**config.mk**
```make
export PLATFORM = asap7
export DESIGN_NAME = mem_arbiter
export DESIGN_NICKNAME = d
export VERILOG_FILES = /design/src/rtl/mem_arbiter.sv
export SDC_FILE = /design/constraint.sdc
export NUM_CORES = 1
export LEC_CHECK = 0
export ABC_AREA = 0
export BUFFER_PORTS_ARGS = -buffer_cell BUFx2_ASAP7_75t_R
export CAP_MARGIN = 20
export CELL_PAD_IN_SITES_DETAIL_PLACEMENT = 1
export CELL_PAD_IN_SITES_GLOBAL_PLACEMENT = 1
export CORE_MARGIN = 1.2
export CORE_UTILIZATION = 30
export CORNER = TC
export DETAILED_ROUTE_END_ITERATION = 7
export GPL_TIMING_DRIVEN = 1
export PLACE_DENSITY = 0.83
export SETUP_SLACK_MARGIN = 5.0
export SLEW_MARGIN = 15
export SYNTH_ARGS = -nofsm -noshare
export SYNTH_HDL_FRONTEND = slang
export SYNTH_SLANG_ARGS = --single-unit
```
**constraint.sdc**
```tcl
# times in ps, capacitances in fF
create_clock -name clk -period 360 [get_ports clk]
set_clock_uncertainty 20 [all_clocks]
set_input_delay 54 -clock clk [delete_from_list [all_inputs] [get_ports clk]]
set_output_delay 54 -clock clk [all_outputs]
set_load 2 [all_outputs]
```
**src/rtl/mem_arbiter.sv**
```systemverilog
// Two-requester (core / DMA) arbiter in front of a single-port memory with MEM_LAT read latency.
// Optional: define MEM_ARBITER_ROUND_ROBIN_EN for round-robin on contention (default: core priority).
module mem_arbiter #(
   parameter int ADDR_W  = 32,
   parameter int MEM_LAT = 1
) (
   input  logic              clk,
   input  logic              reset,
   input  logic              core_req,
   input  logic              core_we,
   input  logic [ADDR_W-1:0] core_addr,
   input  logic [31:0]       core_wdata,
   output logic              core_gnt,
   output logic              core_rvalid,
   output logic [31:0]       core_rdata,
   input  logic              dma_req,
   input  logic              dma_we,
   input  logic [ADDR_W-1:0] dma_addr,
   input  logic [31:0]       dma_wdata,
   output logic              dma_gnt,
   output logic              dma_rvalid,
   output logic [31:0]       dma_rdata,
   output logic [ADDR_W-1:0] mem_addr,
   output logic [31:0]       mem_wdata,
   output logic              mem_wren,
   input  logic [31:0]       mem_rdata
);

   typedef enum logic {IDLE, RD_WAIT} state_t;

   localparam logic       OWN_CORE = 1'b0;
   localparam logic       OWN_DMA  = 1'b1;
   // Counter holds the remaining RD_WAIT cycles; rvalid fires when it reaches 0.
   localparam logic [1:0] CNT_LOAD = 2'(MEM_LAT - 1);

   state_t              state_q, state_d;
   logic [1:0]          cnt_q, cnt_d;
   logic                owner_q, owner_d;
   logic                last_owner_q, last_owner_d;
   logic [ADDR_W-1:0]   rd_addr_q, rd_addr_d;

   logic                core_win, dma_win, any_win;
   logic                win_we;
   logic [ADDR_W-1:0]   win_addr;
   logic [31:0]         win_wdata;
   logic                rd_done;

   // Arbitration: only in IDLE, never while reset is asserted.
   always_comb begin
      core_win = 1'b0;
      dma_win  = 1'b0;
      if (state_q == IDLE && !reset) begin
         if (core_req && dma_req) begin
`ifdef MEM_ARBITER_ROUND_ROBIN_EN
            if (last_owner_q == OWN_CORE) dma_win  = 1'b1;
            else                          core_win = 1'b1;
`else
            core_win = 1'b1;
`endif
         end else if (core_req) begin
            core_win = 1'b1;
         end else if (dma_req) begin
            dma_win = 1'b1;
         end
      end
   end

`ifndef MEM_ARBITER_ROUND_ROBIN_EN
   logic unused_last_owner;
   assign unused_last_owner = last_owner_q;
`endif

   assign any_win   = core_win | dma_win;
   assign win_we    = core_win ? core_we    : dma_we;
   assign win_addr  = core_win ? core_addr  : dma_addr;
   assign win_wdata = core_win ? core_wdata : dma_wdata;
   assign rd_done   = (state_q == RD_WAIT) && (cnt_q == 2'd0);

   // State register
   always_ff @(posedge clk or posedge reset) begin
      if (reset) begin
         state_q      <= IDLE;
         cnt_q        <= 2'd0;
         owner_q      <= OWN_CORE;
         last_owner_q <= OWN_DMA;
         rd_addr_q    <= '0;
      end else begin
         state_q      <= state_d;
         cnt_q        <= cnt_d;
         owner_q      <= owner_d;
         last_owner_q <= last_owner_d;
         rd_addr_q    <= rd_addr_d;
      end
   end

   // Next-state logic
   always_comb begin
      state_d      = state_q;
      cnt_d        = cnt_q;
      owner_d      = owner_q;
      last_owner_d = last_owner_q;
      rd_addr_d    = rd_addr_q;
      case (state_q)
         IDLE: begin
            if (any_win) begin
               last_owner_d = dma_win ? OWN_DMA : OWN_CORE;
               if (!win_we) begin
                  state_d   = RD_WAIT;
                  cnt_d     = CNT_LOAD;
                  owner_d   = dma_win ? OWN_DMA : OWN_CORE;
                  rd_addr_d = win_addr;
               end
            end
         end
         RD_WAIT: begin
            if (cnt_q == 2'd0) state_d = IDLE;
            else               cnt_d   = cnt_q - 2'd1;
         end
         default: state_d = IDLE;
      endcase
   end

   // Outputs
   always_comb begin
      core_gnt    = core_win;
      dma_gnt     = dma_win;
      core_rvalid = rd_done && (owner_q == OWN_CORE);
      dma_rvalid  = rd_done && (owner_q == OWN_DMA);
      core_rdata  = reset ? 32'd0 : mem_rdata;
      dma_rdata   = reset ? 32'd0 : mem_rdata;
      mem_addr    = '0;
      mem_wdata   = 32'd0;
      mem_wren    = 1'b0;
      if (any_win) begin
         mem_addr  = win_addr;
         mem_wdata = win_wdata;
         mem_wren  = win_we;
      end else if (state_q == RD_WAIT) begin
         mem_addr  = rd_addr_q;
      end
   end

endmodule

```
==> results.sh, run 1 <==
export IMPL_clkPwrFrac_pct=19.0
export IMPL_cts_root_buf="BUFx4"
export IMPL_dp_hpwl_microns=1570
export IMPL_synth_area_per_cell_sq_um=0.126
export IMPL_crit_chain="BUFx3 -> INVx4 -> OR3x2 -> BUFx10 -> AND2x2 -> OA21x2 -> BUFx2"
export IMPL_io_buffers=298
export IMPL_total_leakage_power_nw=82.7
export IMPL_wl_m3_microns=976
export IMPL_finalWirelength_microns=2050
export IMPL_dr_first_iter_drc_count=102
export IMPL_holdWs_ps=1.40
export IMPL_switchingPower_w=0.000166
export IMPL_p_comb_share_pct=49.9
export IMPL_clk_pin_slew_worst_paths_ps=23
export IMPL_ir_drop_mv=2.28
export IMPL_die_y_microns=15.2
export IMPL_end_kind="output pin"
export IMPL_synth_seq_cells=36
export IMPL_path_class="register to output pin"
export IMPL_dp_slack_ps=19.4
export IMPL_slowest_stage="DFFASRHQNx1"
export IMPL_placed_cells=770
export IMPL_cts_sinks=36
export IMPL_worst_pin_slew_ps=138
export IMPL_fin_crit_sh_pct=105
export IMPL_p_per_area_nw_per_um2=5890
export IMPL_maxCapViolations=0
export IMPL_htreeDepth=2
export IMPL_dr_wl_m4_microns=212
export IMPL_cp_required_ps=286
export IMPL_grt_first_pass_wirelength_microns=2920
export IMPL_area_growth_pct=68.0
export IMPL_hp_class="primary input to register"
export IMPL_drc_errors=0
export IMPL_first_pass_iters=4
export IMPL_stdcell_count=845
export IMPL_ant_nets=0
export IMPL_core_sq_um=162
export IMPL_slowest_delay_ps=62
export IMPL_violations="setup timing"
export IMPL_avgViaCountPerCell=6.41
export IMPL_yosysSeqAreaShare_pct=27.6
export IMPL_period_needed_ps=377
export IMPL_via_count=5420
export IMPL_status="complete, but fails checks"
export IMPL_switching_share_pct=34.0
export IMPL_final_common_cell="BUFx2"
export IMPL_layout_common_cells="BUFx2, AND2x2, BUFx6f"
export IMPL_finalMaxSlewViolations=0
export IMPL_yosys_cell_types_count=27
export IMPL_ys_warn_count=1
export IMPL_maxClockFrequency_mhz=2650
export IMPL_post_synth_instance_area_sq_um=49.5
export IMPL_dieWidth_microns=15.2
export IMPL_wire_per_inst_microns=2.42
export IMPL_power_w=0.000490
export IMPL_seqPwrFrac_pct=31.1
export IMPL_initial_core_util_pct=30.5
export IMPL_fin_ws_ps=-16.7
export IMPL_cts_tree="done"
export IMPL_die_area_sq_um=232
export IMPL_fillCellCount=1214
export IMPL_numCtsBuffers=5
export IMPL_grt_use_total_pct=9.97
export IMPL_netlist_instances=392
export IMPL_power_internal_w=0.000323
export IMPL_clock_latency_ps=56
export IMPL_grt_overflow=0
export IMPL_grt_max_degree=70
export IMPL_finalWeightedCongestion=0.596
export IMPL_grt_pass1_vias=5611
export IMPL_crit_fanout=33
export IMPL_drive_above_1_share_pct=75.2
export IMPL_nets=916
export IMPL_rows=47
export IMPL_top_layer="M5"
export IMPL_wl_m2_microns=628
export IMPL_num_io_pins=299
export IMPL_finalSetupViolCount=57
export IMPL_num_antenna_cells=0
export IMPL_critPathArrivalTime_ps=303
export IMPL_finalHoldViolCount=0
export IMPL_relSlewSlack_pct=56.8
export IMPL_start_kind="register"
export IMPL_cts_buffer_depth=2
export IMPL_rsz0062_at_grt="true"
flip-flops by register name, summed over array words and instances, names as in the netlist:
register   flops
rd_addr_q     32
cnt_q          2
owner_q        1
state_q        1
through the flow:
stage / util [%] / setup TNS [ps] / area [sq um]
3_3_place_gp: 44.5 / 0 / 72.2
2_1_floorplan: - / 0 / 51.0
3_5_place_dp: 44.5 / 0 / 72.2
6_report: 51.2 / -471 / 83.2
5_1_grt: 51.2 / -1256 / 83.2
4_1_cts: 49.3 / -531 / 80.0
cell type report:
class | instances | area [sq um] | area share, %
clock buffer | 7 | 0.919 | 1.10
clock inverter | 1 | 0.102 | 0.123
inverter | 41 | 1.91 | 2.30
multi-input combinational | 249 | 29.1 | 34.9
sequential | 36 | 13.6 | 16.4
tap | 94 | 2.74 | 3.29
tie | 36 | 1.57 | 1.89
timing repair buffer | 381 | 33.2 | 40.0
cell usage after synthesis, drive strengths merged:
| master | instances | area (sq um) |
|---|---|---|
| AOI21 | 31 | 3.62 |
| OR4 | 1 | 0.102 |
| OAI22 | 32 | 4.67 |
| AO21 | 3 | 0.262 |
| OR2 | 1 | 0.0875 |
| OR5 | 1 | 0.117 |
| AND3 | 4 | 0.350 |
| BUF | 66 | 5.42 |
| OA21 | 34 | 3.47 |
| AND2 | 101 | 9.42 |
| OR3 | 2 | 0.190 |
| NAND2 | 2 | 0.175 |
| AO22 | 2 | 0.262 |
| AO222 | 32 | 5.60 |
| DFFASRHQN | 36 | 13.6 |
| OA211 | 1 | 0.117 |
| TIEHI | 1 | 0.0437 |
| NOR2 | 1 | 0.0875 |
| INV | 41 | 1.88 |
power by group through the flow:
stage	clock [W]	combinational, W	sequential [W]
final	0.0000930	0.000244	0.000153
after global routing	0.0000979	0.000255	0.000154
after CTS	0.0000952	0.000223	0.000152
after detailed placement	0	0.000203	0.000156
after global placement	0	0.000199	0.000155
after floorplan	0	0.000127	0.000154
critical path: cells and delay by family, from the launching register on:
kind                   cells  cell delay [ps]
buffers and inverters      4               85
and+or+nand+nor            2               68
DFF                        1               62
AOI/OAI and AO/OA          1               23
path summary, 6_finish.rpt:
| kind | start | to | slack [ps] | depth (start not counted) |
|---|---|---|---|---|
| worst max register to register | state_q$_DFF_PP0_ | rd_addr_q[14]$_DFFE_PP0P_ | 4 | 9 |
| max in group asynchronous | reset | rd_addr_q[0]$_DFFE_PP0P_ | 255 | 3 |
| worst min register to register | rd_addr_q[4]$_DFFE_PP0P_ | rd_addr_q[4]$_DFFE_PP0P_ | 37 | 1 |
| worst min-delay path | core_addr[2] | rd_addr_q[2]$_DFFE_PP0P_ | 1 | 3 |
| worst max-delay path | state_q$_DFF_PP0_ | mem_wdata[19] | -17 | 7 |
| min in group asynchronous | reset | state_q$_DFF_PP0_ | 11 | 3 |
per-layer routing:
| metal | vias to the layer above | GRT usage [%] |
|---|---|---|
| M1 | 2026 | - |
| M2 | 2727 | 18.3 |
| M3 | 465 | 20.8 |
| M4 | 202 | 3.46 |
| M5 | 0 | 6.16 |
| M6 | 0 | 0 |
| M7 | - | 0 |
logic make-up after synthesis:
kind of cell / synth area share [%]
flip-flops: 27.6
AND/OR/NAND/NOR: 21.3
buffers and inverters: 14.8
AO/OA/AOI/OAI: 36.3
other: 0.0883
what timing repair did:
item                       4_1_cts  5_1_grt
pin swaps                        8        2
hold endpoints to repair        32        1
cloned                           2        1
gates resized for setup         57       73
setup buffers                    6        1
hold buffers                    56        1
setup endpoints to repair       67       68
Note: power is estimated with default switching activity, not from simulation.
==> run 2, diff against run 1 <==
--- a/config.mk
+++ b/config.mk
@@ -11,11 +11,11 @@
 export CELL_PAD_IN_SITES_DETAIL_PLACEMENT = 1
 export CELL_PAD_IN_SITES_GLOBAL_PLACEMENT = 1
 export CORE_MARGIN = 1.2
-export CORE_UTILIZATION = 30
+export CORE_UTILIZATION = 32
 export CORNER = TC
 export DETAILED_ROUTE_END_ITERATION = 7
 export GPL_TIMING_DRIVEN = 1
-export PLACE_DENSITY = 0.83
+export PLACE_DENSITY = 0.88
 export SETUP_SLACK_MARGIN = 5.0
 export SLEW_MARGIN = 15
 export SYNTH_ARGS = -nofsm -noshare
==> constraint.sdc (replaced) <==
# times in ps, capacitances in fF
create_clock -name clk -period 470 [get_ports clk]
set_clock_uncertainty 20 [all_clocks]
set_input_delay 70.5 -clock clk [delete_from_list [all_inputs] [get_ports clk]]
set_output_delay 70.5 -clock clk [all_outputs]
set_load 2 [all_outputs]
==> run 2 against run 1 <==
The run now ends clean. Core utilization is 3.3 points lower. Clock-buffer cell count stayed put. Final cell count is 9.5% lower.
==> results.sh, run 2 (same netlist as run 1, synthesis figures left out) <==
export IMPL_clock_latency_ps=54
export IMPL_crit_chain="AND2x2 -> AND3x1 -> BUFx6f -> AO222x2 -> BUFx2"
export IMPL_grt_overflow=0
export IMPL_area_growth_pct=45.3
export IMPL_start_kind="register"
export IMPL_numCtsBuffers=5
export IMPL_r2r_end="rd_addr_q[30]$_DFFE_PP0P_"
export IMPL_ir_drop_mv=1.48
export IMPL_cp_depth=5
export IMPL_rsz0062_at_grt="false"
export IMPL_reg_top3="rd_addr_q x32, cnt_q x2"
export IMPL_wl_m2_microns=603
export IMPL_critPathArrivalTime_ps=350
export IMPL_cts_resized=0
export IMPL_die_area_sq_um=220
export IMPL_num_io_pins=299
export IMPL_p_per_area_nw_per_um2=4710
export IMPL_initial_core_util_pct=33.0
export IMPL_drive_above_1_share_pct=72.3
export IMPL_path_class="register to output pin"
export IMPL_finalWirelength_microns=1800
export IMPL_grt_pass1_vias=5219
export IMPL_slowest_delay_ps=87
export IMPL_reg2reg_from="state_q$_DFF_PP0_"
export IMPL_period_needed_ps=440
export IMPL_total_leakage_power_nw=61.8
export IMPL_final_common_cell="BUFx2"
export IMPL_finalMaxSlewViolations=0
export IMPL_wl_m3_microns=826
export IMPL_crit_fanout=21
export IMPL_grt_max_degree=70
export IMPL_num_antenna_cells=0
export IMPL_postCtsHoldBufs=0
export IMPL_htreeDepth=2
export IMPL_postCtsSetupRepairBufs=0
export IMPL_via_count=5015
export IMPL_nets=840
export IMPL_dr_wl_m4_microns=152
export IMPL_relSlewSlack_pct=42.0
export IMPL_layout_common_cells="BUFx2, AND2x2, INVx1"
export IMPL_end_kind="output pin"
export IMPL_drc_errors=0
export IMPL_fillCellCount=1151
export IMPL_fin_setup_tns_ps=0
export IMPL_hp_start="dma_addr[4]"
export IMPL_fin_ws_ps=30.0
export IMPL_cp_num_buf_inv=2
export IMPL_grt_use_total_pct=9.58
export IMPL_slowest_stage="DFFASRHQNx1"
export IMPL_stdcell_count=765
export IMPL_whs_endpoint="rd_addr_q[4]$_DFFE_PP0P_"
export IMPL_first_pass_iters=4
export IMPL_avgViaCountPerCell=6.56
export IMPL_reg2regPathDepth=6
export IMPL_cts_sinks=36
export IMPL_core_sq_um=150
export IMPL_wire_per_inst_microns=2.35
export IMPL_r2r_slack_ps=113
export IMPL_finalHoldViolCount=0
export IMPL_maxClockFrequency_mhz=2270
export IMPL_largest_register_ffs=32
export IMPL_die_y_microns=14.8
export IMPL_cp_required_ps=380
export IMPL_rows=45
export IMPL_regMostFlops="rd_addr_q"
export IMPL_hp_class="primary input to register"
export IMPL_cts_tree="done"
export IMPL_dieWidth_microns=14.8
export IMPL_grt_first_pass_wirelength_microns=2760
export IMPL_hold_depth=3
export IMPL_status="finished clean"
export IMPL_cts_buffer_depth=2
export IMPL_finalWeightedCongestion=0.569
export IMPL_worst_pin_slew_ps=185
export IMPL_dp_hpwl_microns=1520
export IMPL_cpLargestDelayFamily="flip-flops"
export IMPL_cts_root_buf="BUFx4"
export IMPL_dr_first_iter_drc_count=122
export IMPL_power_w=0.000339
export IMPL_dp_slack_ps=62.8
export IMPL_fin_crit_sh_pct=93.6
export IMPL_ant_nets=0
export IMPL_io_buffers=298
export IMPL_clk_pin_slew_worst_paths_ps=24
export IMPL_placed_cells=757
export IMPL_finalSetupViolCount=0
export IMPL_maxCapViolations=0
## run 2: layer usage
layer  vias to the layer above  global-route usage (%)  share of wire (%)
M1                        1872                       -                  -
M2                        2525                    18.4                 34
M3                         415                    18.7                 46
M4                         201                    3.32                8.5
M5                           2                    6.58                 12
M6                           0                       0                  0
M7                           -                       0                  0
## run 2: how the worst max path moves through the flow
stage | start | end | slack (ps)
CTS | state_q$_DFF_PP0_ | mem_addr[5] | 32
global route | state_q$_DFF_PP0_ | mem_addr[6] | 19
global placement | reset | cnt_q[1]$_DFFE_PP0P_ | 69
floorplan | state_q$_DFF_PP0_ | mem_wdata[14] | 144
finish | state_q$_DFF_PP0_ | mem_addr[5] | 30
detailed placement | reset | cnt_q[1]$_DFFE_PP0P_ | 63
## run 2: cell type report
class / instances / area [sq um] / area share (%)
Tap cell: 90 / 2.62 / 3.65
Sequential cell: 36 / 13.6 / 19.0
Tie cell: 36 / 1.57 / 2.19
Inverter: 41 / 1.88 / 2.61
Multi-Input combinational cell: 248 / 28.5 / 39.7
Timing Repair Buffer: 306 / 22.7 / 31.5
Clock buffer: 7 / 0.919 / 1.28
Clock inverter: 1 / 0.102 / 0.142
## run 2: worst reg2reg max path: stages (launching register included)
cell and delay [ps]:
DFFASRHQNx1 86, INVx4 14, BUFx3 42, OR4x1 50, BUFx3 48, AND3x1 69, NOR2x1 12
## run 2: report_power, final
group | leakage [nW] | internal [W] | switching [W] | total [W]
Sequential | 6.66 | 0.000103 | 0.0000142 | 0.000117
Combinational | 53.8 | 0.0000796 | 0.0000718 | 0.000151
Clock | 1.34 | 0.0000383 | 0.0000315 | 0.0000698
## run 2: stage by stage
stage	hold slack [ps]	util, %	instance area [sq um]
after floorplan	36.1	-	51.0
after global placement	37.7	47.2	70.9
after detailed placement	38.3	47.2	70.9
after CTS	14.2	47.9	71.9
after global routing	13.2	47.9	71.9
final	15.0	47.9	71.9
==> run 3, diff against run 2 <==
--- a/config.mk
+++ b/config.mk
@@ -10,12 +10,13 @@
 export CAP_MARGIN = 20
 export CELL_PAD_IN_SITES_DETAIL_PLACEMENT = 1
 export CELL_PAD_IN_SITES_GLOBAL_PLACEMENT = 1
-export CORE_MARGIN = 1.2
+export CORE_ASPECT_RATIO = 0.5
 export CORE_UTILIZATION = 32
 export CORNER = TC
 export DETAILED_ROUTE_END_ITERATION = 7
 export GPL_TIMING_DRIVEN = 1
 export PLACE_DENSITY = 0.88
+export RECOVER_POWER = 25
 export SETUP_SLACK_MARGIN = 5.0
 export SLEW_MARGIN = 15
 export SYNTH_ARGS = -nofsm -noshare
==> run 3 against run 2 <==
Sequential cell count unchanged. Final cell count is 3.3% lower. Clock-buffer cell count is 1 lower. Wire length is 7.6% lower. Largest cell class unchanged. Largest power group unchanged.
==> results.sh, run 3 (same netlist as run 1, synthesis figures left out) <==
export IMPL_status="finished clean"
export IMPL_layout_common_cells="BUFx2, AND2x2, INVx1"
export IMPL_finalWirelength_microns=1660
export IMPL_cts_resized=0
export IMPL_placed_cells=732
export IMPL_drc_errors=0
export IMPL_numCtsBuffers=5
export IMPL_num_antenna_cells=0
export IMPL_rsz0062_at_grt="false"
export IMPL_ant_nets=0
export IMPL_io_buffers=298
export IMPL_stdcell_count=740
export IMPL_fin_setup_tns_ps=0
export IMPL_nets=841
export IMPL_finalMaxSlewViolations=0
export IMPL_finalSetupViolCount=0
export IMPL_cts_buffer_depth=2
export IMPL_cp_required_ps=380
export IMPL_relSlewSlack_pct=18.2
export IMPL_drive_above_1_share_pct=72.0
export IMPL_grt_overflow=0
export IMPL_avgViaCountPerCell=6.80
export IMPL_fillCellCount=1104
export IMPL_worst_pin_slew_ps=262
export IMPL_power_internal_w=0.000213
export IMPL_final_common_cell="BUFx2"
export IMPL_fin_crit_sh_pct=90.5
export IMPL_crit_fanout=32
export IMPL_switching_share_pct=35.4
export IMPL_die_area_sq_um=212
export IMPL_postCtsSetupRepairBufs=0
export IMPL_initial_core_util_pct=32.7
export IMPL_largest_register_ffs=32
export IMPL_finalHoldViolCount=0
export IMPL_maxCapViolations=0
export IMPL_clock_latency_ps=55
export IMPL_reg_top3="rd_addr_q x32, cnt_q x2"
export IMPL_cts_root_buf="BUFx4"
export IMPL_dieWidth_microns=19.6
export IMPL_total_leakage_power_nw=61.0
export IMPL_post_route_util_pct=46.7
export IMPL_num_io_pins=299
export IMPL_area_growth_pct=43.1
export IMPL_critPathArrivalTime_ps=335
export IMPL_wl_m2_microns=539
export IMPL_dr_wl_m4_microns=147
export IMPL_htreeDepth=2
export IMPL_grt_max_degree=70
export IMPL_grt_pass1_vias=5211
export IMPL_postCtsHoldBufs=0
export IMPL_switchingPower_w=0.000117
export IMPL_end_kind="output pin"
export IMPL_first_pass_iters=4
export IMPL_seqPwrFrac_pct=35.4
export IMPL_clk_pin_slew_worst_paths_ps=23
export IMPL_dr_first_iter_drc_count=66
export IMPL_rows=32
export IMPL_maxClockFrequency_mhz=2350
export IMPL_period_needed_ps=425
export IMPL_core_sq_um=152
export IMPL_p_comb_share_pct=45.8
export IMPL_p_per_area_nw_per_um2=4640
export IMPL_grt_use_total_pct=9.14
export IMPL_cts_sinks=36
export IMPL_wl_m3_microns=764
export IMPL_hp_class="primary input to register"
export IMPL_clkPwrFrac_pct=18.8
export IMPL_dp_hpwl_microns=1360
export IMPL_wire_per_inst_microns=2.24
export IMPL_via_count=5032
export IMPL_ir_drop_mv=1.35
export IMPL_path_class="register to output pin"
export IMPL_cts_tree="done"
export IMPL_die_y_microns=10.8
export IMPL_grt_first_pass_wirelength_microns=2520
export IMPL_finalWeightedCongestion=0.567
export IMPL_regMostFlops="rd_addr_q"
export IMPL_start_kind="register"
## run 3: changes by cell type in the layout (fill, tap and decap cells not counted)
cell	change
INVx4	+1
BUFx10	-1
INVx5	-1
AO21x2	-1
BUFx2	+3
INVx3	+1
INVx2	-1
AO21x1	+1
BUFx6f	-3
BUFx3	+1
INVx1	+1
## run 3: final cells by class
class                           instances  area, sq um  share of cell area [%]
Timing Repair Buffer                  307         22.5                    31.8
Multi-Input combinational cell        248         28.5                    40.2
Clock inverter                          2        0.160                   0.226
Tap cell                               64         1.87                    2.63
Clock buffer                            6        0.714                    1.01
Sequential cell                        36         13.6                    19.3
Inverter                               41         1.87                    2.63
Tie cell                               36         1.57                    2.22
## run 3: routing by layer
layer | track usage, % | vias to the layer above | part of all wire [%]
M4 | 2.92 | 220 | 8.9
M6 | 0 | 0 | 0
M2 | 17.2 | 2541 | 32
M5 | 5.15 | 0 | 13
M3 | 19.5 | 397 | 46
M1 | - | 1874 | -
M7 | 0 | - | 0
## run 3: power groups by stage
stage	registers (W)	clock network, W	logic, W
5_1_grt	0.000118	0.0000655	0.000159
3_3_place_gp	0.000119	0	0.000150
3_5_place_dp	0.000119	0	0.000152
6_report	0.000117	0.0000618	0.000151
2_1_floorplan	0.000118	0	0.0000974
4_1_cts	0.000117	0.0000628	0.000152
## run 3: critical path, cell delays in order (launching register included)
cell and delay, ps:
DFFASRHQNx1 87, INVx4 12, OR3x2 38, INVx3 21, BUFx6f 34, AND2x2 31, OA21x2 20, BUFx2 21
## run 3: path summary, 6_finish.rpt
kind	startpoint	endpoint	slack, ps	cells after the start
max	state_q$_DFF_PP0_	mem_wren	45	7
min	dma_addr[5]	rd_addr_q[5]$_DFFE_PP0P_	15	3
max reg2reg	state_q$_DFF_PP0_	rd_addr_q[8]$_DFFE_PP0P_	86	6
min reg2reg	rd_addr_q[17]$_DFFE_PP0P_	rd_addr_q[17]$_DFFE_PP0P_	37	1
max in group asynchronous	reset	rd_addr_q[13]$_DFFE_PP0P_	296	3
min in group asynchronous	reset	rd_addr_q[1]$_DFFE_PP0P_	78	3
## run 3: metrics by stage
stage                     area, sq um  power, W  hold slack (ps)  setup slack (ps)
final                            70.9  0.000329             15.3              44.9
after global routing             70.9  0.000342             14.0              30.8
after floorplan                  51.0  0.000215             36.1               144
after CTS                        71.0  0.000332             15.1              49.0
after detailed placement         70.2  0.000271             38.1              96.6
after global placement           70.2  0.000269             37.5               100
